==> src/rtl/esfa_run_controller.sv <==
// Device side of the doRun / isRunning / wasSuccessful run handshake: sequences
// NUM_OPS worker operations, times out stuck ones and counts run cycles.
module esfa_run_controller #(
  parameter int unsigned NUM_OPS = 16,
  parameter int unsigned TIMEOUT = 1024,
  parameter int unsigned CYCLE_W = 32,
  localparam int unsigned IDX_W = (NUM_OPS > 1) ? $clog2(NUM_OPS) : 1
) (
  input  logic               clk,
  input  logic               reset,
  input  logic               doRun,
  output logic               isRunning,
  output logic               wasSuccessful,
  output logic               opStart,
  output logic [IDX_W-1:0]   opIndex,
  input  logic               opDone,
  input  logic               opPass,
  output logic [CYCLE_W-1:0] cycleCount,
  output logic [IDX_W-1:0]   failIndex,
  output logic               timedOut
);

  localparam int unsigned WAIT_W = (TIMEOUT > 2) ? $clog2(TIMEOUT) : 1;
  localparam logic [WAIT_W-1:0] WAIT_LAST = WAIT_W'(TIMEOUT - 1);
  localparam logic [IDX_W-1:0]  LAST_IDX  = IDX_W'(NUM_OPS - 1);

  typedef enum logic [1:0] {
    S_IDLE,
    S_ISSUE,
    S_WAIT,
    S_DONE
  } state_t;

  state_t               state_q, state_d;
  logic                 is_running_q, is_running_d;
  logic                 was_successful_q, was_successful_d;
  logic                 op_start_q, op_start_d;
  logic [IDX_W-1:0]     op_index_q, op_index_d;
  logic [CYCLE_W-1:0]   cycle_count_q, cycle_count_d;
  logic [IDX_W-1:0]     fail_index_q, fail_index_d;
  logic                 timed_out_q, timed_out_d;
  logic [WAIT_W-1:0]    wait_cnt_q, wait_cnt_d;

  always_comb begin
    state_d          = state_q;
    was_successful_d = was_successful_q;
    op_index_d       = op_index_q;
    cycle_count_d    = cycle_count_q;
    fail_index_d     = fail_index_q;
    timed_out_d      = timed_out_q;
    wait_cnt_d       = wait_cnt_q;

    // Saturating run-length counter; the start transition below overrides it.
    if ((state_q == S_ISSUE || state_q == S_WAIT) && cycle_count_q != '1) begin
      cycle_count_d = cycle_count_q + 1'b1;
    end

    unique case (state_q)
      S_IDLE: begin
        if (doRun) begin
          state_d          = S_ISSUE;
          op_index_d       = '0;
          cycle_count_d    = '0;
          was_successful_d = 1'b0;
          timed_out_d      = 1'b0;
          fail_index_d     = '0;
        end
      end
      S_ISSUE: begin
        wait_cnt_d = '0;
        if (!doRun) begin
          state_d          = S_IDLE;
          was_successful_d = 1'b0;
          timed_out_d      = 1'b0;
          fail_index_d     = op_index_q;
        end else begin
          state_d = S_WAIT;
        end
      end
      S_WAIT: begin
        wait_cnt_d = wait_cnt_q + 1'b1;
        // Abort outranks completion, and completion outranks timeout.
        if (!doRun) begin
          state_d          = S_IDLE;
          was_successful_d = 1'b0;
          timed_out_d      = 1'b0;
          fail_index_d     = op_index_q;
        end else if (opDone) begin
          if (!opPass) begin
            state_d          = S_DONE;
            was_successful_d = 1'b0;
            fail_index_d     = op_index_q;
          end else if (op_index_q == LAST_IDX) begin
            state_d          = S_DONE;
            was_successful_d = 1'b1;
          end else begin
            state_d    = S_ISSUE;
            op_index_d = op_index_q + 1'b1;
          end
        end else if (wait_cnt_q == WAIT_LAST) begin
          state_d          = S_DONE;
          was_successful_d = 1'b0;
          timed_out_d      = 1'b1;
          fail_index_d     = op_index_q;
        end
      end
      S_DONE: begin
        if (!doRun) begin
          state_d = S_IDLE;
        end
      end
      default: state_d = S_IDLE;
    endcase

    // ISSUE always lasts exactly one cycle, so the pulse is just "entering ISSUE".
    op_start_d   = (state_d == S_ISSUE);
    is_running_d = (state_d == S_ISSUE) || (state_d == S_WAIT);
  end

  always_ff @(posedge clk) begin
    if (reset) begin
      state_q          <= S_IDLE;
      is_running_q     <= 1'b0;
      was_successful_q <= 1'b0;
      op_start_q       <= 1'b0;
      op_index_q       <= '0;
      cycle_count_q    <= '0;
      fail_index_q     <= '0;
      timed_out_q      <= 1'b0;
      wait_cnt_q       <= '0;
    end else begin
      state_q          <= state_d;
      is_running_q     <= is_running_d;
      was_successful_q <= was_successful_d;
      op_start_q       <= op_start_d;
      op_index_q       <= op_index_d;
      cycle_count_q    <= cycle_count_d;
      fail_index_q     <= fail_index_d;
      timed_out_q      <= timed_out_d;
      wait_cnt_q       <= wait_cnt_d;
    end
  end

  assign isRunning     = is_running_q;
  assign wasSuccessful = was_successful_q;
  assign opStart       = op_start_q;
  assign opIndex       = op_index_q;
  assign cycleCount    = cycle_count_q;
  assign failIndex     = fail_index_q;
  assign timedOut      = timed_out_q;

endmodule

==> config.mk <==
export PLATFORM = ihp-sg13g2
export DESIGN_NAME = esfa_run_controller
export DESIGN_NICKNAME = d
export VERILOG_FILES = /design/src/rtl/esfa_run_controller.sv
export SDC_FILE = /design/constraint.sdc
export NUM_CORES = 1
export LEC_CHECK = 0
export BUFFER_PORTS_ARGS = -buffer_cell sg13g2_buf_2
export CELL_PAD_IN_SITES_DETAIL_PLACEMENT = 2
export CELL_PAD_IN_SITES_GLOBAL_PLACEMENT = 2
export CORE_MARGIN = 17
export CORE_UTILIZATION = 38
export DETAILED_ROUTE_END_ITERATION = 6
export MAX_ROUTING_LAYER = Metal4
export PLACE_DENSITY_LB_ADDON = 0.1
export SLEW_MARGIN = 20
export SYNTH_ARGS = -nofsm -noshare
export SYNTH_HDL_FRONTEND = slang
export SYNTH_SLANG_ARGS = --single-unit
export TNS_END_PERCENT = 50
==> constraint.sdc <==
create_clock -name clk -period 2.2 [get_ports clk]
set_clock_uncertainty 0.2 [all_clocks]
set_input_delay 0.22 -clock clk [delete_from_list [all_inputs] [get_ports clk]]
set_output_delay 0.22 -clock clk [all_outputs]
set_load 0.03 [all_outputs]
==> ihp-sg13g2_excerpts/config.mk <==
# Some lines of ihp-sg13g2/config.mk
# The design's config.mk overrides what is set with ?=.
export DONT_USE_CELLS += \
sg13g2_lgcp_1 \
sg13g2_sighold \
sg13g2_slgcp_1 \
sg13g2_dfrbp_2
export CORE_MARGIN ?= 17.5
export PLACE_DENSITY ?= 0.65
export MIN_ROUTING_LAYER    ?= Metal2
export MAX_ROUTING_LAYER    ?= Metal5
==> ihp-sg13g2_excerpts/tech.lef <==
# Some lines of ihp-sg13g2/lef/sg13g2_tech.lef
LAYER Metal1
  TYPE ROUTING ;
  DIRECTION HORIZONTAL ;
  PITCH 0.42 ;
  WIDTH 0.16 ;
END Metal1
LAYER Metal2
  TYPE ROUTING ;
  DIRECTION VERTICAL ;
  PITCH 0.48 ;
  WIDTH 0.20 ;
END Metal2
LAYER Metal3
  TYPE ROUTING ;
  DIRECTION HORIZONTAL ;
  PITCH 0.42 ;
  WIDTH 0.20 ;
END Metal3
LAYER Metal4
  TYPE ROUTING ;
  DIRECTION VERTICAL ;
  PITCH 0.48 ;
  WIDTH 0.20 ;
END Metal4
LAYER Metal5
  TYPE ROUTING ;
  DIRECTION HORIZONTAL ;
  PITCH 0.42 ;
  WIDTH 0.20 ;
END Metal5
# Some lines of ihp-sg13g2/lef/sg13g2_stdcell.lef
SITE CoreSite
  CLASS CORE ;
  SIZE 0.48 BY 3.78 ;
END CoreSite
==> ihp-sg13g2_excerpts/setRC.tcl <==
# Some lines of ihp-sg13g2/setRC.tcl
# kohm/um and pF/um, for estimates until the routed wires are extracted.
set_layer_rc -layer Metal2 -resistance 2.53519E-03 -capacitance 1.69121E-04
set_layer_rc -layer Metal3 -resistance 1.54329E-03 -capacitance 1.82832E-04
set_layer_rc -layer Metal4 -resistance 6.31424E-04 -capacitance 1.66454E-04
set_layer_rc -layer Metal5 -resistance 6.84051E-04 -capacitance 8.57431E-05
set_wire_rc -signal -resistance 2.07259E-03 -capacitance 1.73072E-04
set_wire_rc -clock -resistance 2.48603E-03 -capacitance 1.44812E-04
==> ihp-sg13g2_excerpts/cells.lib <==
/* An excerpt, not the whole library; the values are those that the flow read. It holds, for a
   selection of cell families, the type with the most total area after synthesis (run 1). It also
   covers part of the worst setup path after synthesis (run 1). Delay tables are given for some arcs
   of that path, cut to the rows and columns near its slews and loads. Further tables are examples,
   with their first few index points only. Everything else is left out. */
/* ihp-sg13g2/lib/sg13g2_stdcell_typ_1p20V_25C.lib */
library (sg13g2_stdcell_typ_1p20V_25C) {
  delay_model : table_lookup;
  capacitive_load_unit (1,pf);
  leakage_power_unit : "1pW";
  time_unit : "1ns";
  voltage_unit : "1V";
  nom_temperature : 25;
  nom_voltage : 1.2;
  operating_conditions (sg13g2_stdcell_typ_1p20V_25C) {
    process : 1;
    temperature : 25;
    voltage : 1.2;
  }
  power_lut_template (POWER_7x7ds1) {
    variable_1 : input_transition_time;
    variable_2 : total_output_net_capacitance;
  }
  lu_table_template (TIMING_DELAY_7x7ds1) {
    variable_1 : input_net_transition;
    variable_2 : total_output_net_capacitance;
  }
  power_lut_template (passive_POWER_7x1ds1) {
    variable_1 : input_transition_time;
  }
  cell (sg13g2_a21oi_1) {
    area : 9.072;
    cell_leakage_power : 114.477;
    pin (Y) {
      direction : "output";
      function : "!((A1*A2)+B1)";
      timing () {
        related_pin : "A2";
        timing_sense : negative_unate;
        timing_type : combinational;
        cell_rise (TIMING_DELAY_7x7ds1) {
          index_1 ("0.0186, 0.0966");
          index_2 ("0.001, 0.0234");
          values ( \
            "0.0549455, 0.186451", \
            "0.0831245, 0.219637" \
          );
        }
      }
      internal_power () {
        related_pin : "B1";
        rise_power (POWER_7x7ds1) {
          index_1 ("0.0186, 0.0966, 0.174");
          index_2 ("0.001, 0.0234");
          values ( \
            "0.00220478, 0.00264468", \
            "0.00214634, 0.00240001", \
            "0.00229774, 0.00232475" \
          );
        }
      }
    }
    pin (A1) {
      direction : "input";
      capacitance : 0.00301392;
      rise_capacitance : 0.00298592;
      fall_capacitance : 0.00304192;
    }
    pin (A2) {
      direction : "input";
      capacitance : 0.00304949;
      rise_capacitance : 0.00309582;
      fall_capacitance : 0.00300316;
    }
    pin (B1) {
      direction : "input";
      capacitance : 0.00287829;
      rise_capacitance : 0.0029488;
      fall_capacitance : 0.00280779;
    }
  }
  cell (sg13g2_and4_1) {
    area : 14.5152;
    pin (X) {
      direction : "output";
      function : "(A*B*C*D)";
      timing () {
        related_pin : "C";
        timing_sense : positive_unate;
        timing_type : combinational;
        cell_rise (TIMING_DELAY_7x7ds1) {
          index_1 ("0.0966, 0.174, 0.3294");
          index_2 ("0.001, 0.0234");
          values ( \
            "0.163985, 0.247489", \
            "0.185561, 0.270213", \
            "0.219531, 0.307341" \
          );
        }
      }
    }
    pin (A) {
      direction : "input";
      capacitance : 0.00236977;
      rise_capacitance : 0.0023564;
      fall_capacitance : 0.00238314;
    }
    pin (B) {
      direction : "input";
      capacitance : 0.00249579;
      rise_capacitance : 0.00253026;
      fall_capacitance : 0.00246131;
    }
    pin (C) {
      direction : "input";
      capacitance : 0.00249119;
      rise_capacitance : 0.00253497;
      fall_capacitance : 0.00244741;
    }
    pin (D) {
      direction : "input";
      capacitance : 0.00249915;
      rise_capacitance : 0.00255237;
      fall_capacitance : 0.00244592;
    }
  }
  cell (sg13g2_buf_4) {
    area : 14.5152;
    pin (X) {
      direction : "output";
      function : "A";
      timing () {
        related_pin : "A";
        timing_sense : positive_unate;
        timing_type : combinational;
        cell_fall (TIMING_DELAY_7x7ds1) {
          index_1 ("0.0186, 0.0966, 0.174");
          index_2 ("0.001, 0.0936");
          values ( \
            "0.0624446, 0.126646", \
            "0.0998451, 0.165055", \
            "0.124525, 0.191821" \
          );
        }
      }
    }
    pin (A) {
      direction : "input";
      capacitance : 0.00370215;
      rise_capacitance : 0.0038592;
      fall_capacitance : 0.00354511;
    }
  }
  cell (sg13g2_buf_8) {
    area : 23.5872;
    pin (X) {
      direction : "output";
      function : "A";
      timing () {
        related_pin : "A";
        timing_sense : positive_unate;
        timing_type : combinational;
        cell_fall (TIMING_DELAY_7x7ds1) {
          index_1 ("0.0186, 0.0966");
          index_2 ("0.001, 0.1872, 0.312");
          values ( \
            "0.0630408, 0.128584, 0.164302", \
            "0.100198, 0.166951, 0.202729" \
          );
        }
      }
    }
    pin (A) {
      direction : "input";
      capacitance : 0.00856578;
      rise_capacitance : 0.00870885;
      fall_capacitance : 0.00842272;
    }
  }
  cell (sg13g2_dfrbpq_1) {
    area : 48.9888;
    cell_leakage_power : 510.516;
    pin (Q) {
      direction : "output";
      function : "IQ";
      timing () {
        related_pin : "CLK";
        timing_sense : non_unate;
        timing_type : rising_edge;
        cell_rise (TIMING_DELAY_7x7ds1) {
          index_1 ("0.0186, 0.0966, 0.174");
          index_2 ("0.039, 0.0648");
          values ( \
            "0.264872, 0.336742", \
            "0.303134, 0.374646", \
            "0.328671, 0.400172" \
          );
        }
      }
    }
    pin (CLK) {
      direction : "input";
      capacitance : 0.00276968;
      rise_capacitance : 0.00296935;
      fall_capacitance : 0.00253673;
      internal_power () {
        rise_power (passive_POWER_7x1ds1) {
          index_1 ("0.0186, 0.0966, 0.174");
          values ( \
            "0.0110468, 0.0106605, 0.0106869" \
          );
        }
      }
    }
    pin (D) {
      direction : "input";
      capacitance : 0.00141962;
      rise_capacitance : 0.00140953;
      fall_capacitance : 0.00142972;
    }
    pin (RESET_B) {
      direction : "input";
      capacitance : 0.00508666;
      rise_capacitance : 0.00509659;
      fall_capacitance : 0.00507838;
    }
    ff (IQ,IQN) {
      clear : "RESET_B'";
      clocked_on : "CLK";
      next_state : "D";
    }
  }
  cell (sg13g2_nand4_1) {
    area : 10.8864;
    pin (Y) {
      direction : "output";
      function : "!(A*B*C*D)";
      timing () {
        related_pin : "C";
        timing_sense : negative_unate;
        timing_type : combinational;
        cell_fall (TIMING_DELAY_7x7ds1) {
          index_1 ("0.0186, 0.0966, 0.174");
          index_2 ("0.001, 0.0234");
          values ( \
            "0.0791897, 0.257114", \
            "0.10484, 0.287102", \
            "0.122763, 0.31317" \
          );
        }
      }
    }
    pin (A) {
      direction : "input";
      capacitance : 0.00287103;
      rise_capacitance : 0.00290247;
      fall_capacitance : 0.00283958;
    }
    pin (B) {
      direction : "input";
      capacitance : 0.00301034;
      rise_capacitance : 0.00310698;
      fall_capacitance : 0.00291369;
    }
    pin (C) {
      direction : "input";
      capacitance : 0.00302907;
      rise_capacitance : 0.00313842;
      fall_capacitance : 0.00291972;
    }
    pin (D) {
      direction : "input";
      capacitance : 0.00299934;
      rise_capacitance : 0.00312127;
      fall_capacitance : 0.00287742;
    }
  }
  cell (sg13g2_o21ai_1) {
    area : 9.072;
    cell_leakage_power : 126.64;
    pin (Y) {
      direction : "output";
      function : "!((A1+A2)*B1)";
    }
    pin (A1) {
      direction : "input";
      capacitance : 0.00337155;
      rise_capacitance : 0.00346418;
      fall_capacitance : 0.00327892;
    }
    pin (A2) {
      direction : "input";
      capacitance : 0.0033406;
      rise_capacitance : 0.00352754;
      fall_capacitance : 0.00315366;
    }
    pin (B1) {
      direction : "input";
      capacitance : 0.00320963;
      rise_capacitance : 0.00329962;
      fall_capacitance : 0.00311964;
    }
  }
  cell (sg13g2_or3_1) {
    area : 12.7008;
    pin (X) {
      direction : "output";
      function : "(A+B+C)";
      timing () {
        related_pin : "B";
        timing_sense : positive_unate;
        timing_type : combinational;
        cell_fall (TIMING_DELAY_7x7ds1) {
          index_1 ("0.0186, 0.0966, 0.174, 0.3294");
          index_2 ("0.001, 0.0234");
          values ( \
            "0.128107, 0.203094", \
            "0.156272, 0.231527", \
            "0.177169, 0.254006", \
            "0.209146, 0.28931" \
          );
        }
      }
    }
    pin (A) {
      direction : "input";
      capacitance : 0.00259423;
      rise_capacitance : 0.00260481;
      fall_capacitance : 0.00258366;
    }
    pin (B) {
      direction : "input";
      capacitance : 0.00252763;
      rise_capacitance : 0.00256438;
      fall_capacitance : 0.00249088;
    }
    pin (C) {
      direction : "input";
      capacitance : 0.00240308;
      rise_capacitance : 0.00249939;
      fall_capacitance : 0.00230678;
    }
  }
}
# Word level (Yosys, flattened, before mapping)
# Cells that the tools add are included.
[word_totals]
register_bits = 56
input_bits = 5
output_inout_bits = 44
elab_cells = 79
[classes]
n_addsub = 3
eq_ne = 19
n_mux = 37
n_reduce_logical = 11
[op_table]
columns = ["cell", "count"]
rows = [
  ["two-way mux 32 bit", 3],
  ["two-way mux 4 bit", 10],
  ["adder 32 x 1 -> 32 bit, second input constant", 1],
  ["!= test 32 bit, second input constant", 1],
  ["one-hot mux 10 bit (2 select lines)", 1],
  ["two-way mux 2 bit", 8],
  ["AND reduction 5 bit", 3],
  ["!= test 2 bit, second input constant", 6],
  ["one-hot mux 4 bit (3 select lines)", 1],
  ["adder 10 x 1 -> 10 bit, second input constant", 1],
  ["equality test 10 bit, second input constant", 1],
  ["two-way mux 1 bit", 10],
  ["one-hot mux 2 bit (4 select lines)", 1],
  ["one-hot mux 4 bit (2 select lines)", 1],
  ["equality test 2 bit, second input constant", 3],
  ["one-hot mux 1 bit (3 select lines)", 2],
  ["AND reduction 6 bit", 1],
  ["!= test 5 x 4 -> 1 bit, second input constant", 1],
  ["adder 4 x 1 -> 4 bit, second input constant", 1],
  ["equality test 2 x 1 -> 1 bit, second input constant", 2],
  ["equality test 4 bit, second input constant", 1],
  ["!= test 4 x 3 -> 1 bit, second input constant", 1],
  ["!= test 4 bit, second input constant", 1],
  ["nonzero test 2 bit", 2],
  ["other kinds (6)", 7],
]

# Logic depth before layout (Yosys ltp)
# Gate-level depths: netlist (run 1).
[depth]
word_depth = 8
depth_mapped = 8
ltp_nobuf = 5

# Worst setup path before layout (run 1)
# OpenSTA, ideal clock, no wires.
[synth_path]
path_type = "register to register"
startpoint = "register cycle_count_q[1] (netlist: cycleCount[1])"
endpoint = "register cycle_count_q[29] (netlist: cycleCount[29])"
setup_ps = 126
t_arrival_ps = 1293
t_required_ps = 1874
setup_slack_ps = 581
path_stages_with_launch = 8
n_path_buf = 2
period_less_slack_ps = 1619
cell_sequence = "dfrbpq_1 and4_1 nand4_1 or3_1 buf_4 buf_8 or3_1 a21oi_1"
[synth_via]
elab_chain_cells = 5
elab_cells_between_ends = 6
classes_between = "add/sub: 1; eq/ne: 1; mux: 3; reduce/logical: 1"
[synth_lines]
columns = ["item", "line", "text"]
rows = [
  ["from (decl)", "39", "logic [CYCLE_W-1:0] cycle_count_q, cycle_count_d;"],
  ["from (signal assigned)", "137", "cycle_count_q <= cycle_count_d;"],
  ["parallel branches: the longest is 2 deep, another holds adder 32 x 1 -> 32 bit", "n/a", ""],
  ["two-way mux 32 bit (*)", "54", "if ((state_q == S_ISSUE || state_q == S_WAIT) && cycle_count_q != '1) begin"],
  ["two-way mux 32 bit", "60", "if (doRun) begin"],
  ["two-way mux 32 bit (*)", "58", "unique case (state_q)"],
]
# Mark *: on every way between the ends.
# A chain may end at the register's enable or synchronous reset.

# Worst setup path after layout (run 1)
[layout_path]
startpoint = "register cycle_count_q[14] (netlist: cycleCount[14])"
endpoint = "register cycle_count_q[27] (netlist: cycleCount[27])"
# The elaborated chain is that of the path after synthesis.

# Cells and area after synthesis (run 1), for the excerpt's cell types
[synth_cells_by_type]
columns = ["cell", "count", "area_um2"]
rows = [
  ["dfrbpq_1", 56, 2743.4],
  ["a21oi_1", 40, 362.9],
  ["o21ai_1", 40, 362.9],
  ["or3_1", 17, 215.9],
  ["nand4_1", 18, 196.0],
  ["and4_1", 6, 87.1],
  ["buf_8", 2, 47.2],
  ["buf_4", 1, 14.5],
  ["other types (22)", 188, 1698.2],
  ["total", 368, 5728.0],
]

# Slew, load and delay along the worst setup path after synthesis (run 1)
# OpenSTA, ideal clock, no wires.
[synth_path_start]
path_type = "register to register"
launch_clock_arrival_ns = 0.0000
[synth_path_arcs]
columns = ["cell", "pins", "edge_in_out", "in_slew_ns", "fanout", "load_pF", "cell_delay_ns"]
rows = [
  ["dfrbpq_1", "CLK -> Q", "rise -> rise", 0.0000, 8, 0.0504, 0.2875],
  ["and4_1", "C -> X", "rise -> rise", 0.2112, 2, 0.0061, 0.2132],
  ["nand4_1", "C -> Y", "rise -> fall", 0.0536, 6, 0.0177, 0.2250],
  ["or3_1", "B -> X", "fall -> fall", 0.2392, 1, 0.0036, 0.1995],
  ["buf_4", "A -> X", "fall -> fall", 0.0396, 6, 0.0209, 0.0864],
  ["buf_8", "A -> X", "fall -> fall", 0.0315, 10, 0.0312, 0.0798],
  ["or3_1", "B -> X", "fall -> fall", 0.0276, 1, 0.0030, 0.1381],
  ["a21oi_1", "A2 -> Y", "fall -> rise", 0.0353, 1, 0.0014, 0.0634],
]
[synth_capture]
t_arrival_ns = 1.2929
t_required_ns = 1.8738
setup_slack_ns = 0.5810

==> out/summary.md, run 1 <==
The flow ran to the end, and the final reports show no timing, DRC or antenna violations. After detailed routing, the total wire length is 12660 µm. The via count of the first global-routing pass was 3126; the mean area per synthesized cell was 15.57 µm².

After clock tree synthesis, the clock-pin slew on the worst setup and hold paths is 0.05 ns. The floorplan row count was 31; the sink count of the clock tree was 56. From synthesis to final layout, the design area changed by 17.04%. Tap insertion was completed with 0 tapcells. In the final design database the tool counted 494 nets. The run gives 0 as the final global-route overflow total.

The number of buffers added on ports came out at 48. After clock tree synthesis, the setup repair step added 0 buffers. Post-CTS repair changed the size of 0 cells.

The final critical path time including I/O delays and setup is 1.846 ns. At the worst endpoint, the required time is 2.11 ns. The endpoint arrival time on the critical path was 1.76 ns; the effective utilization at floorplan was 39.94%. The buffer levels on the longest clock path came out at 2. After floorplanning, the core was sized to cover 0.01434 mm².

For this design the static power due to leakage is 0.4755 µW. The run gives 2903 as the count of vias placed by the detailed router. After detailed placement, the design holds a cell count of 478. The logs give 80.48% for the relative slew slack and 0.02458 mm² for the area of the die. For the number of detailed-routing iterations run before antenna repair, the log shows 4. Setup violations remaining at the end of the flow were counted as 0. Max-cap violations in this run came to 0. The number of warnings printed during yosys synthesis is 1, and the overall track demand over capacity in global routing is 9.866%. The hold-fix buffer count after cts is 0, and the routed length per instance is 26.00 µm. The number of clock buffers added by TritonCTS is 9.

After routing, the total negative slack on setup checks comes to 0 ns. The period utilization came out at 83.90%. The highest net fanout along the worst path is 8. The final standard cell area without fillers is 0.006704 mm². STA classifies the critical path endpoint as a flop. Kind of critical path: flop to flop.

Synthesis inferred 56 register bits. The final cell count without fillers is 487, and the cell count after synthesis is 368. Cells with a size suffix above 1 make up 12.32% of the layout. STA classifies the critical path startpoint as a flop. In this run the remaining antenna-violating nets after routing total 0. For the worst-skew pair, the clock arrives at the later sink with an insertion delay of 0.24 ns. The estimated wirelength of the detail-placed design came out at 9649 µm. The worst hold path belongs to the class input pin to flop. The run gives 0.006574 mm² as the total cell area at the placement stage. The layout has 1006 filler cells. The final max-slew violation count came out at 0.

For the number of antenna violations at the first check in global routing, the log shows 0. During I/O placement, the number of pins put on the boundary was 49. Entering global routing, the biggest net connects 9 pins. Setup repair after global routing left no endpoint under its margin. The H-tree was split into 3 levels.

For this block, the initial DRC count from the detailed router was 192. The worst-case IR drop observed on VDD is 0.002464 V. After synthesis, the netlist uses 30 different library cells. The tools report the max-fanout violation count as 0. The total inserted antenna cells was 0; the post-route DRC violation count was 0.

The first global-routing pass estimated 20280 µm of wire. Static timing analysis puts the maximum clock frequency at 541.8 MHz. After synthesis, flip-flops and latches occupy 47.89% of the total area. The transition time at the pin with the least slew margin is 0.4894 ns.

The vertical die dimension works out to 156.8 µm. TritonCTS built the clock tree. The total power divided by cell area was 275.2 mW/mm². The post-route total power is 1845 µW. For the post-synth design cell area, the log shows 0.005728 mm². Clock root buffer: sg13g2_buf_4.

After detailed routing, the number of vias per cell comes to 5.961. The congestion estimate from routability-driven global placement came to 0.5923. The width of the die is 156.8 µm.

The hold violation total from the final report was 0.
==> area by class of cell <==
| cell class | count | area [µm²] | area share, % |
|---|---|---|---|
| clock buffers | 9 | 130.6 | 1.949 |
| inverters | 18 | 97.98 | 1.461 |
| repair buffers | 70 | 595.1 | 8.877 |
| tie cells | 56 | 406.4 | 6.062 |
| multi-input cells | 278 | 2731 | 40.73 |
| flip-flops and latches | 56 | 2743 | 40.92 |
==> path summary, 6_finish.rpt <==
kind | startpoint | endpoint | slack [ns] | cells after the start
worst max-delay path | cycleCount[14] | cycleCount[27] | 0.35 | 6
worst min-delay path | doRun | state_q[1] | 0.04 | 3
worst max register to register | cycleCount[14] | cycleCount[27] | 0.35 | 6
worst min register to register | wasSuccessful | wasSuccessful | 0.11 | 2
==> worst max-delay path, stage by stage, from the launching register on <==
cell	delay, ns
sg13g2_dfrbpq_1	0.23
sg13g2_and4_1	0.22
sg13g2_nand4_1	0.32
sg13g2_or3_1	0.31
sg13g2_buf_1	0.18
sg13g2_or3_1	0.17
sg13g2_a21oi_1	0.08
==> routing by layer <==
layer | up-vias | wire, µm | global-route usage, %
Metal2 | 1316 | 7220 | 18.88
Metal3 | 44 | 5216 | 10.53
Metal5 | - | 0 | -
Metal4 | 0 | 225 | 0
Metal1 | 1543 | - | -
==> report_power, final <==
part	total (µW)	internal [µW]	switching, µW
clock	385	152	233
combinational	78.8	19.2	59.6
sequential	1380	1380	4.76
==> cell families after synthesis <==
| kind of cell | share of synthesized area (%) |
|---|---|
| AND/OR/NAND/NOR | 29.84 |
| AO/OA/AOI/OAI | 15.11 |
| flip-flops | 47.89 |
| buffers and inverters | 4.308 |
| multiplexers | 2.217 |
| XOR/XNOR | 0.5068 |
| other | 0.1267 |
==> cells in the mapped netlist (all sizes together) <==
cell | number | share of area [%]
a21o | 7 | 1.6
xor2 | 1 | 0.25
inv | 18 | 1.7
dfrbpq | 56 | 48
buf | 15 | 2.6
and2 | 11 | 1.7
and4 | 6 | 1.5
or2 | 4 | 0.63
nand2b | 4 | 0.63
a21oi | 40 | 6.3
nand3b | 2 | 0.44
or3 | 17 | 3.8
nor2b | 10 | 1.6
mux2 | 7 | 2.2
o21ai | 40 | 6.3
a221oi | 2 | 0.51
nor3 | 14 | 2.2
and3 | 1 | 0.22
nor2 | 33 | 4.2
nand4 | 18 | 3.4
xnor2 | 1 | 0.25
tiehi | 1 | 0.13
nor4 | 5 | 1.5
a22oi | 2 | 0.38
nand2 | 26 | 3.3
nand3 | 23 | 3.6
or4 | 4 | 1.0
==> per-stage QoR <==
step	setup slack, ns	hold slack [ns]	utilization, %
after floorplan	0.5810	0.07757	-
after global placement	0.4334	0.08388	45.83
after detailed placement	0.3857	0.08878	45.83
after CTS	0.3666	0.02988	46.74
after global routing	0.1372	0.04376	46.74
final	0.3541	0.04420	46.74
==> flip-flops by register name, indices dropped and copies added (netlist names), 2 cells and up <==
signal      cells
cycleCount     32
wait_cnt_q     10
failIndex       4
opIndex         4
state_q         2
==> placed cells by master (no fill, tap or decap) <==
cell type        synthesis  layout
sg13g2_o21ai_1          40      40
sg13g2_a221oi_1          2       2
sg13g2_a22oi_1           2       2
sg13g2_nand2_1          26      26
sg13g2_nor2b_1          10      10
sg13g2_and3_1            1       1
sg13g2_buf_4             1       9
sg13g2_nand4_1          18      18
sg13g2_or4_1             4       4
sg13g2_or2_1             4       4
sg13g2_nor3_1           14      14
sg13g2_a21o_1            7       7
sg13g2_or3_1            17      17
sg13g2_and4_1            6       6
sg13g2_dfrbpq_1         56      56
sg13g2_inv_1            18      18
sg13g2_nor4_2            3       3
sg13g2_xnor2_1           1       1
sg13g2_nand2b_1          4       4
sg13g2_a21oi_1          40      40
sg13g2_buf_1            12      22
sg13g2_nor2_1           33      33
sg13g2_xor2_1            1       1
sg13g2_tiehi             1      56
sg13g2_nand3_1          23      23
sg13g2_buf_2             0      48
sg13g2_nor4_1            2       2
sg13g2_mux2_1            7       7
sg13g2_and2_1           11      11
sg13g2_nand3b_1          2       2
Note: power is estimated with default switching activity, not from simulation.
==> run 2: changes to the inputs <==
- ABC_AREA: unset -> 1
- CORE_UTILIZATION: 38 -> 36
- clock period: 2.2 -> 1.9 ns (I/O delays scaled with it)
==> out/summary.md, run 2 <==
The flow ran to the end, and the final reports show no timing, DRC or antenna violations. The highest net fanout along the worst path was 4 (was 8); the number of top-level pins was 49 (unchanged). The post-route DRC violation count was 0 (unchanged). The run gives 2565 (was 3126) as the via count of the first global-routing pass. The routing layer with the top usage in global route was Metal2 (unchanged). Worst min-delay path category: input pin to flop (unchanged).

The vertical die dimension was 150.7 µm (was 156.8 µm). Most frequent cells in the layout: sg13g2_tiehi (56), sg13g2_dfrbpq_1 (55), sg13g2_nor2_1 (51) (was sg13g2_dfrbpq_1 (56), sg13g2_tiehi (56), sg13g2_buf_2 (48)). The fraction of Metal3 tracks used by global routing is 8.854% (was 10.53%), and the area of the core is 0.01317 mm² (was 0.01434 mm²). Cell family contributing the most delay on the critical path: simple AND/OR/NAND/NOR gates (unchanged).

The tools report the end point of the most critical hold path as state_q[0] (was state_q[1]). The tools report the peak ir drop on the vdd network as 0.006691 V (was 0.002464 V). The slowest stage cell on the critical path is sg13g2_dfrbpq_1 (was sg13g2_nand4_1).

The period utilization is 91.80% (was 83.90%). The source-to-sink clock delay at the later pin of the worst-skew pair was 0.24 ns (about the same). Hold-critical path depth: 3 (unchanged). For the achievable frequency, the log shows 573.3 MHz (was 541.8 MHz).

The number of buffer and inverter stages on the critical path was 1 (unchanged). The max-fanout violation count is 0 (unchanged), and the synthesis-stage register bit count is 56 (unchanged). For the area of the die, the log shows 0.02270 mm² (was 0.02458 mm²).

Estimated wirelength of the detail-placed design: 8165 µm (was 9649 µm). The floorplan row count came out at 30 (was 31). The worst endpoint required time was 1.81 ns (was 2.11 ns); the largest stage delay on the critical path was 0.22 ns (was 0.32 ns). The clock root buffer was sg13g2_buf_4 (unchanged).

The run gives 0 (unchanged) as the final count of negative-setup-slack endpoints. The type of origin of the critical path is a flop (unchanged). The number of antenna violations at the first check in global routing is 0 (unchanged). The count of vias placed by the detailed router is 2320 (was 2903). The tools report the count of max-cap constraint violations as 0 (unchanged).

Top post-synthesis cells by count: sg13g2_dfrbpq_1 (56), sg13g2_nor2_1 (52), sg13g2_nor3_1 (41), sg13g2_inv_1 (40), sg13g2_nand2_1 (34) (was sg13g2_dfrbpq_1 (56), sg13g2_a21oi_1 (40), sg13g2_o21ai_1 (40), sg13g2_nor2_1 (33), sg13g2_nand2_1 (26)). The total inserted antenna cells is 0 (unchanged), and the fraction of final layout cells with drive strength greater than 1 is 18.26% (was 12.32%). Total CTS buffers: 9 (unchanged). The number of detailed-routing iterations run before antenna repair is 4 (unchanged), and the depth of the critical timing path with buffers and inverters included is 13 (was 6).

The clock transition at the register clock pins on the worst setup and hold paths after CTS was 0.06 ns (was 0.05 ns); the cell count of the worst reg-to-reg path was 13 (was 6). The number of warnings printed during yosys synthesis is 1 (unchanged). The Metal2 track demand over resource in global routing is 17.00% (was 18.88%), and the sink count of the clock tree is 56 (unchanged). The tools report the cell count after synthesis as 317 (was 368). The number of buffers added on ports is 48 (unchanged), and the buffer levels on the longest clock path is 2 (unchanged). The total number of nets in the final design was 456 (was 494); the total power divided by cell area was 354.1 mW/mm² (was 275.2 mW/mm²).

The flip-flop count of the largest register, all copies and words added came out at 32 (unchanged). The kind of critical path is flop to flop (unchanged). The run gives 0.16 ns (was 0.35 ns) as the setup slack of the most critical reg-to-reg path.

The wire length of the first global-routing pass is 16080 µm (was 20280 µm). TritonCTS built the clock tree. The startpoint of the worst-slack reg-to-reg timing path was cycleCount[14] (unchanged). The tools report the post-route worst hold slack as 0.02667 ns (was 0.04420 ns). The mean area per synthesized cell was 15.45 µm² (was 15.57 µm²); the routability-driven placement congestion ratio was 0.6051 (was 0.5923). The start point of the worst hold path was opDone (was doRun).

Sequential-to-total area share from yosys stat: 56.00% (was 47.89%). The global routing Metal4 resource utilization was 0% (unchanged). Ordered list of cells on the worst path: nand2_1, nor2_1, nand2b_1, nor2_1, nand2_2, nor2_2, inv_2, nor2_2, nand3_1, nor3_2, nand2_2, xor2_1, nor2_1 (was and4_1, nand4_1, or3_1, buf_1, or3_1, a21oi_1). Largest area contributor in the synthesized netlist: sg13g2_dfrbpq_1 (unchanged).

For the post-synth design cell area, the log shows 0.004899 mm² (was 0.005728 mm²). The most used cell along the critical path is sg13g2_nor2_1 (was sg13g2_or3_1). The tools report the relative slew slack as 90.22% (was 80.48%). Ranking of synthesized cells by area: sg13g2_dfrbpq_1 (56%), sg13g2_nor2_1 (7.7%), sg13g2_nor3_1 (7.6%) (was sg13g2_dfrbpq_1 (48%), sg13g2_a21oi_1 (6.3%), sg13g2_o21ai_1 (6.3%)). The number of nets with antenna violations after detailed routing was 0 (unchanged); the wire length after detailed routing was 10160 µm (was 12660 µm). The fraction of synthesized cell area taken by the top area cell type works out to 56.00% (was 47.89%). The library cell with the highest instance count after synthesis is sg13g2_dfrbpq_1 (unchanged). Most instantiated flip-flop cell in the synthesis netlist: sg13g2_dfrbpq_1 (unchanged). The number of DRC markers in iteration 0 was 72 (was 192). The final standard cell area without fillers is 0.006042 mm² (was 0.006704 mm²). For the static leakage, the log shows 0.4487 µW (was 0.4755 µW).

The tap cell count is 0 (unchanged). The tools report the summed negative setup slack over all endpoints as 0 ns (unchanged). The final global-route overflow total is 0 (unchanged), and the hold violation total from the final report is 0 (unchanged). The effective utilization at floorplan was 37.19% (was 39.94%). The routed length per instance was 22.62 µm (was 26.00 µm); the endpoint arrival time on the critical path was 1.66 ns (was 1.76 ns).

The run gives 3 (unchanged) as the number of levels in the clock H-tree. The maximum number of pins on one net before global-route repair was 9 (unchanged). The transition time at the pin with the least slew margin was 0.2451 ns (was 0.4894 ns); the total cell area at the placement stage was 0.005806 mm² (was 0.006574 mm²). The endpoint kind of the worst setup timing path is a flop (unchanged). Final critical path time including I/O delays and setup: 1.744 ns (was 1.846 ns).

The terminus of the critical flop-to-flop path was cycleCount[30] (was cycleCount[27]). The logs give 8.639% (was 9.866%) for the overall track demand over capacity in global routing and 0 (unchanged) for the final max-slew violation count. The count of cell types in the netlist is 26 (was 30). The via count normalized by instance count is 5.167 (was 5.961). The width of the die is 150.7 µm (was 156.8 µm).

The library cell used most frequently in the layout, excluding fill and tap cells, is sg13g2_tiehi. The signed area change from the synthesized netlist to the final layout came out at 23.33% (was 17.04%).
[run 2: changes by cell type after synthesis, sizes merged, moves of 8 or more]
| cell | before | now |
|---|---|---|
| o21ai | 40 | 8 |
| nor3 | 14 | 44 |
| inv | 18 | 43 |
| nor2 | 33 | 58 |
| nand3 | 23 | 4 |
| or3 | 17 | 0 |
| a21oi | 40 | 24 |
| nand4 | 18 | 5 |
| buf | 15 | 4 |
| nand2 | 26 | 37 |
| and2 | 11 | 3 |
[run 2: repair_timing]
| action | 4_1_cts | 5_1_grt |
|---|---|---|
| endpoints found under the setup margin | 0 | 7 |
| gates resized for setup | 0 | 7 |
| endpoints found under the hold margin | 2 | 0 |
| hold buffers | 1 | 0 |
| setup buffers | 0 | 9 |
[run 2: cell type report]
type	count	area (µm²)
Sequential cell	56	2745
Fill cell	914	7131
Inverter	43	239.5
Tie cell	56	406.4
Multi-Input combinational cell	213	1901
Clock buffer	9	130.6
Timing Repair Buffer	72	618.7
[run 2: tightest hold or removal path: stages]
cell and delay (ns):
sg13g2_buf_2 0.07, sg13g2_o21ai_1 0.12, sg13g2_nor3_1 0.04
[run 2: worst max path at each step]
stage	start	end	slack [ns]
finish	cycleCount[14]	cycleCount[30]	0.16
CTS	cycleCount[10]	cycleCount[30]	0.03
global placement	cycleCount[9]	cycleCount[30]	0.17
floorplan	cycleCount[1]	cycleCount[30]	0.21
detailed placement	cycleCount[10]	cycleCount[30]	0.06
global route	cycleCount[14]	cycleCount[30]	-0.008
[run 2: metal layers]
metal   wire length (µm)  vias to the layer above  part of all wire, %
Metal1                 -                     1293                    -
Metal2              6199                     1021                   61
Metal3              3919                        6                   39
Metal4                38                        0                 0.37
Metal5                 0                        -                    0
[run 2: kinds of logic (layout without fill, tap and decap cells)]
kind of cell           after synthesis  in the layout  share of synthesized area (%)
AO/OA/AOI/OAI                       36             36                          6.962
XOR/XNOR                             2              2                         0.5926
flip-flops                          56             56                          56.00
buffers and inverters               47            124                          5.482
AND/OR/NAND/NOR                    175            175                          30.82
other                                1             56                         0.1482
[run 2: stage by stage]
stage                     utilization [%]  total power (µW)  std cells  setup WS [ns]
after global routing                45.87              2216        449      -0.008461
after CTS                           45.19              2159        440        0.03260
after detailed placement            44.08              1733        430        0.05916
final                               45.87              2139        449         0.1558
after floorplan                         -              1696        372         0.2056
after global placement              44.08              1730        430         0.1737
[run 2: power breakdown]
part / internal, µW / switching [µW]
Clock: 175 / 253
Sequential: 1600 / 4.97
Combinational: 27.5 / 74.5
==> run 3: changes to the inputs <==
- HOLD_SLACK_MARGIN: unset -> 0.12
- REMOVE_ABC_BUFFERS: unset -> 1
==> out/summary.md, run 3 (synthesized netlist as in run 2, its figures left out) <==
The flow ran to the end, and the final reports show no timing, DRC or antenna violations. The logs give 0.4414 µW (was 0.4487 µW) for the static leakage and 19.7% (was 20.0%) for the clock power share. The type of origin of the critical path is a flop (unchanged).

The filler cell count in the final layout was 893 (was 914). The transition time at the pin with the least slew margin was 0.2256 ns (was 0.2451 ns); the number of nets with antenna violations after detailed routing was 0 (unchanged). Floorplan row count: 30 (unchanged).

End point of the most critical hold path: failIndex[2] (was state_q[0]). The total power divided by cell area was 341.1 mW/mm² (was 354.1 mW/mm²); the area of the core was 0.01317 mm² (unchanged). The wire length after detailed routing is 10340 µm (was 10160 µm). The combinational cell fraction of total power was 5.1% (was 4.8%); the hold violation total from the final report was 0 (unchanged). The tools report the number of DRC markers in iteration 0 as 122 (was 72). Endpoint arrival time on the critical path: 1.72 ns (was 1.66 ns). Effective utilization at floorplan: 37.19% (unchanged). The startpoint of the worst-slack reg-to-reg timing path is wait_cnt_q[1] (was cycleCount[14]). Most frequent cells in the layout: sg13g2_tiehi (56), sg13g2_nor2_1 (48), sg13g2_dfrbpq_1 (48), sg13g2_buf_2 (48), sg13g2_nor3_1 (41) (was sg13g2_tiehi (56), sg13g2_dfrbpq_1 (55), sg13g2_nor2_1 (51)). Most common cell after layout, fill and taps aside: sg13g2_tiehi (unchanged). The routed length per instance was 22.27 µm (was 22.62 µm); the number of antenna violations at the first check in global routing was 0 (unchanged).

The final critical path time including I/O delays and setup works out to 1.796 ns (was 1.744 ns). The total inserted antenna cells is 0 (unchanged). The sequential share of power is 75.2% (about the same), and the minimum setup slack after placement is 0.04618 ns (was 0.05916 ns). The fraction of final layout cells with drive strength greater than 1 is 20.04% (was 18.26%). Slowest stage cell on the critical path: sg13g2_dlygate4sd3_1 (was sg13g2_dfrbpq_1). The via count normalized by instance count was 5.084 (was 5.167); the total number of nets in the final design was 471 (was 456). The wire length on Metal3 is 4025 µm (was 3919 µm), and the buffer levels on the longest clock path is 2 (unchanged). The cell count of the worst reg-to-reg path was 9 (was 13). Final count of negative-setup-slack endpoints: 0 (unchanged).

The final critical-path setup slack is 0.1038 ns (was 0.1558 ns), and the number of buffer and inverter stages on the critical path is 2 (was 1). The total CTS buffers came out at 9 (unchanged). The highest net fanout along the worst path is 4 (unchanged), and the sink count of the clock tree is 56 (unchanged).

For the post-route worst hold slack, the log shows 0.1202 ns (was 0.02667 ns). The terminus of the critical flop-to-flop path was state_q[0] (was cycleCount[30]). The routability-driven placement congestion ratio is 0.5871 (was 0.6051), and the period utilization is 94.54% (was 91.80%). The post-route DRC violation count came out at 0 (unchanged). The tools report the final global-route overflow total as 0 (unchanged).

Kind of critical path: flop to flop (unchanged). The highest metal layer with signal wires was Metal4 (unchanged). The run gives 3 (unchanged) as the number of levels in the clock H-tree.

Endpoint kind of the worst setup timing path: a flop (unchanged). Worst min-delay path category: flop to flop (was input pin to flop). The run gives 0.005813 mm² (was 0.005806 mm²) as the total cell area at the placement stage.

The logs give 0.003108 V (was 0.006691 V) for the peak ir drop on the vdd network and 0.02270 mm² (unchanged) for the area of the die. The depth of the critical timing path with buffers and inverters included is 9 (was 13). The hold-critical path depth was 2 (was 3). The run gives 0 (unchanged) as the max-fanout violation count. The area occupied by multi-input gates came out at 0.001923 mm² (was 0.001901 mm²). The number of top-level pins is 49 (unchanged).

The run gives 1.82 ns (was 1.81 ns) as the worst endpoint required time. Count of vias placed by the detailed router: 2359 (was 2320). The run gives 0 (unchanged) as the final max-slew violation count. The count of max-cap constraint violations is 0 (unchanged).

The routed length on Metal4 is 113 µm (was 38 µm), and the net load switching power is 325.7 µW (was 332.4 µW). The via count of the first global-routing pass was 2669 (was 2565); the estimated wirelength of the detail-placed design was 8058 µm (was 8165 µm). The total routed wire length on the Metal2 layer was 6196 µm (was 6199 µm); the flip-flop count of the largest register, all copies and words added was 32 (unchanged). The maximum number of pins on one net before global-route repair is 9 (unchanged), and the overall track demand over capacity in global routing is 8.924% (was 8.639%). The number of detailed-routing iterations run before antenna repair was 4 (unchanged); the setup slack of the most critical reg-to-reg path was 0.10 ns (was 0.16 ns). The vertical die dimension was 150.7 µm (unchanged). TritonCTS built the clock tree. Ordered list of cells on the worst path: nand3_1, nor4_2, nand4_1, nor2_2, nor2_1, inv_1, o21ai_1, nor3_1, dlygate4sd3_1 (was nand2_1, nor2_1, nand2b_1, nor2_1, nand2_2, nor2_2, inv_2, nor2_2, nand3_1, nor3_2, nand2_2, xor2_1, nor2_1). For the final standard cell area without fillers, the log shows 0.006276 mm² (was 0.006042 mm²).

The width of the die was 150.7 µm (unchanged); the internal power contribution was 1814 µW (was 1807 µW). The clock root buffer was sg13g2_buf_4 (unchanged). Relative slew slack: 91.00% (was 90.22%).

The clock transition at the register clock pins on the worst setup and hold paths after CTS came out at 0.05 ns (was 0.06 ns). The largest stage delay on the critical path is 0.38 ns (was 0.22 ns), and the signed area change from the synthesized netlist to the final layout is 28.11% (was 23.33%). The tap cell count is 0 (unchanged), and the switching part of the total is 15.22% (was 15.53%). The area taken by flip-flops and latches is 0.002758 mm² (was 0.002745 mm²), and the achievable frequency is 556.7 MHz (was 573.3 MHz). The number of buffers added on ports was 48 (unchanged).

Wire length of the first global-routing pass: 16560 µm (was 16080 µm). The start point of the worst hold path was failIndex[2] (was opDone). The source-to-sink clock delay at the later pin of the worst-skew pair was 0.24 ns (about the same). The cell family contributing the most delay on the critical path is simple AND/OR/NAND/NOR gates (unchanged).
==> run 3: cell count changes in the layout (fill, tap and decap cells not counted), sizes merged <==
cell / before / now
buf: 80 / 85
dlygate4sd3: 1 / 11
==> run 3: per-stage QoR <==
| stage | utilization, % | cells | setup TNS [ns] | total power, µW |
|---|---|---|---|---|
| 2_1_floorplan | - | 368 | 0 | 1692 |
| 5_1_grt | 47.64 | 464 | -0.05876 | 2220 |
| 6_report | 47.64 | 464 | 0 | 2141 |
| 3_3_place_gp | 44.13 | 431 | 0 | 1730 |
| 3_5_place_dp | 44.13 | 431 | 0 | 1732 |
| 4_1_cts | 46.49 | 451 | 0 | 2166 |
==> run 3: how the worst max path moves through the flow <==
stage	slack (ns)	to	startpoint
final	0.10	state_q[0]	wait_cnt_q[1]
after global routing	-0.05	state_q[0]	wait_cnt_q[1]
after CTS	0.03	cycleCount[30]	cycleCount[7]
after detailed placement	0.05	cycleCount[30]	cycleCount[7]
after global placement	0.17	cycleCount[30]	cycleCount[7]
after floorplan	0.20	cycleCount[30]	cycleCount[1]
==> run 3: worst reg2reg max path, stage delays in order (launching register included) <==
cell	delay, ns
sg13g2_dfrbpq_2	0.20
sg13g2_nand3_1	0.12
sg13g2_nor4_2	0.16
sg13g2_nand4_1	0.21
sg13g2_nor2_2	0.11
sg13g2_nor2_1	0.06
sg13g2_inv_1	0.05
sg13g2_o21ai_1	0.10
sg13g2_nor3_1	0.09
sg13g2_dlygate4sd3_1	0.38
==> run 3: layer usage <==
metal	vias to the layer above	global-route usage (%)
Metal4	0	0
Metal1	1319	-
Metal2	1024	17.39
Metal5	-	-
Metal3	16	9.281
==> run 3: repair_timing <==
action	in CTS	in global routing
gates resized for setup	0	18
hold buffers	11	0
endpoints found under the setup margin	0	6
endpoints found under the hold margin	11	0
setup buffers	0	13
==> run 3: final cells by class <==
cell class	count	area share, %
clock buffers	9	2.082
inverters	43	3.816
multi-input cells	213	30.64
flip-flops and latches	56	43.94
tie cells	56	6.476
repair buffers	87	13.04
==> run 3: power groups by stage <==
| stage | registers (µW) | clock network [µW] | logic, µW |
|---|---|---|---|
| after floorplan | 1640 | 0 | 48.4 |
| after global placement | 1630 | 0 | 97.0 |
| after detailed placement | 1630 | 0 | 99.2 |
| after CTS | 1610 | 452 | 107 |
| after global routing | 1610 | 489 | 125 |
| final | 1610 | 422 | 108 |
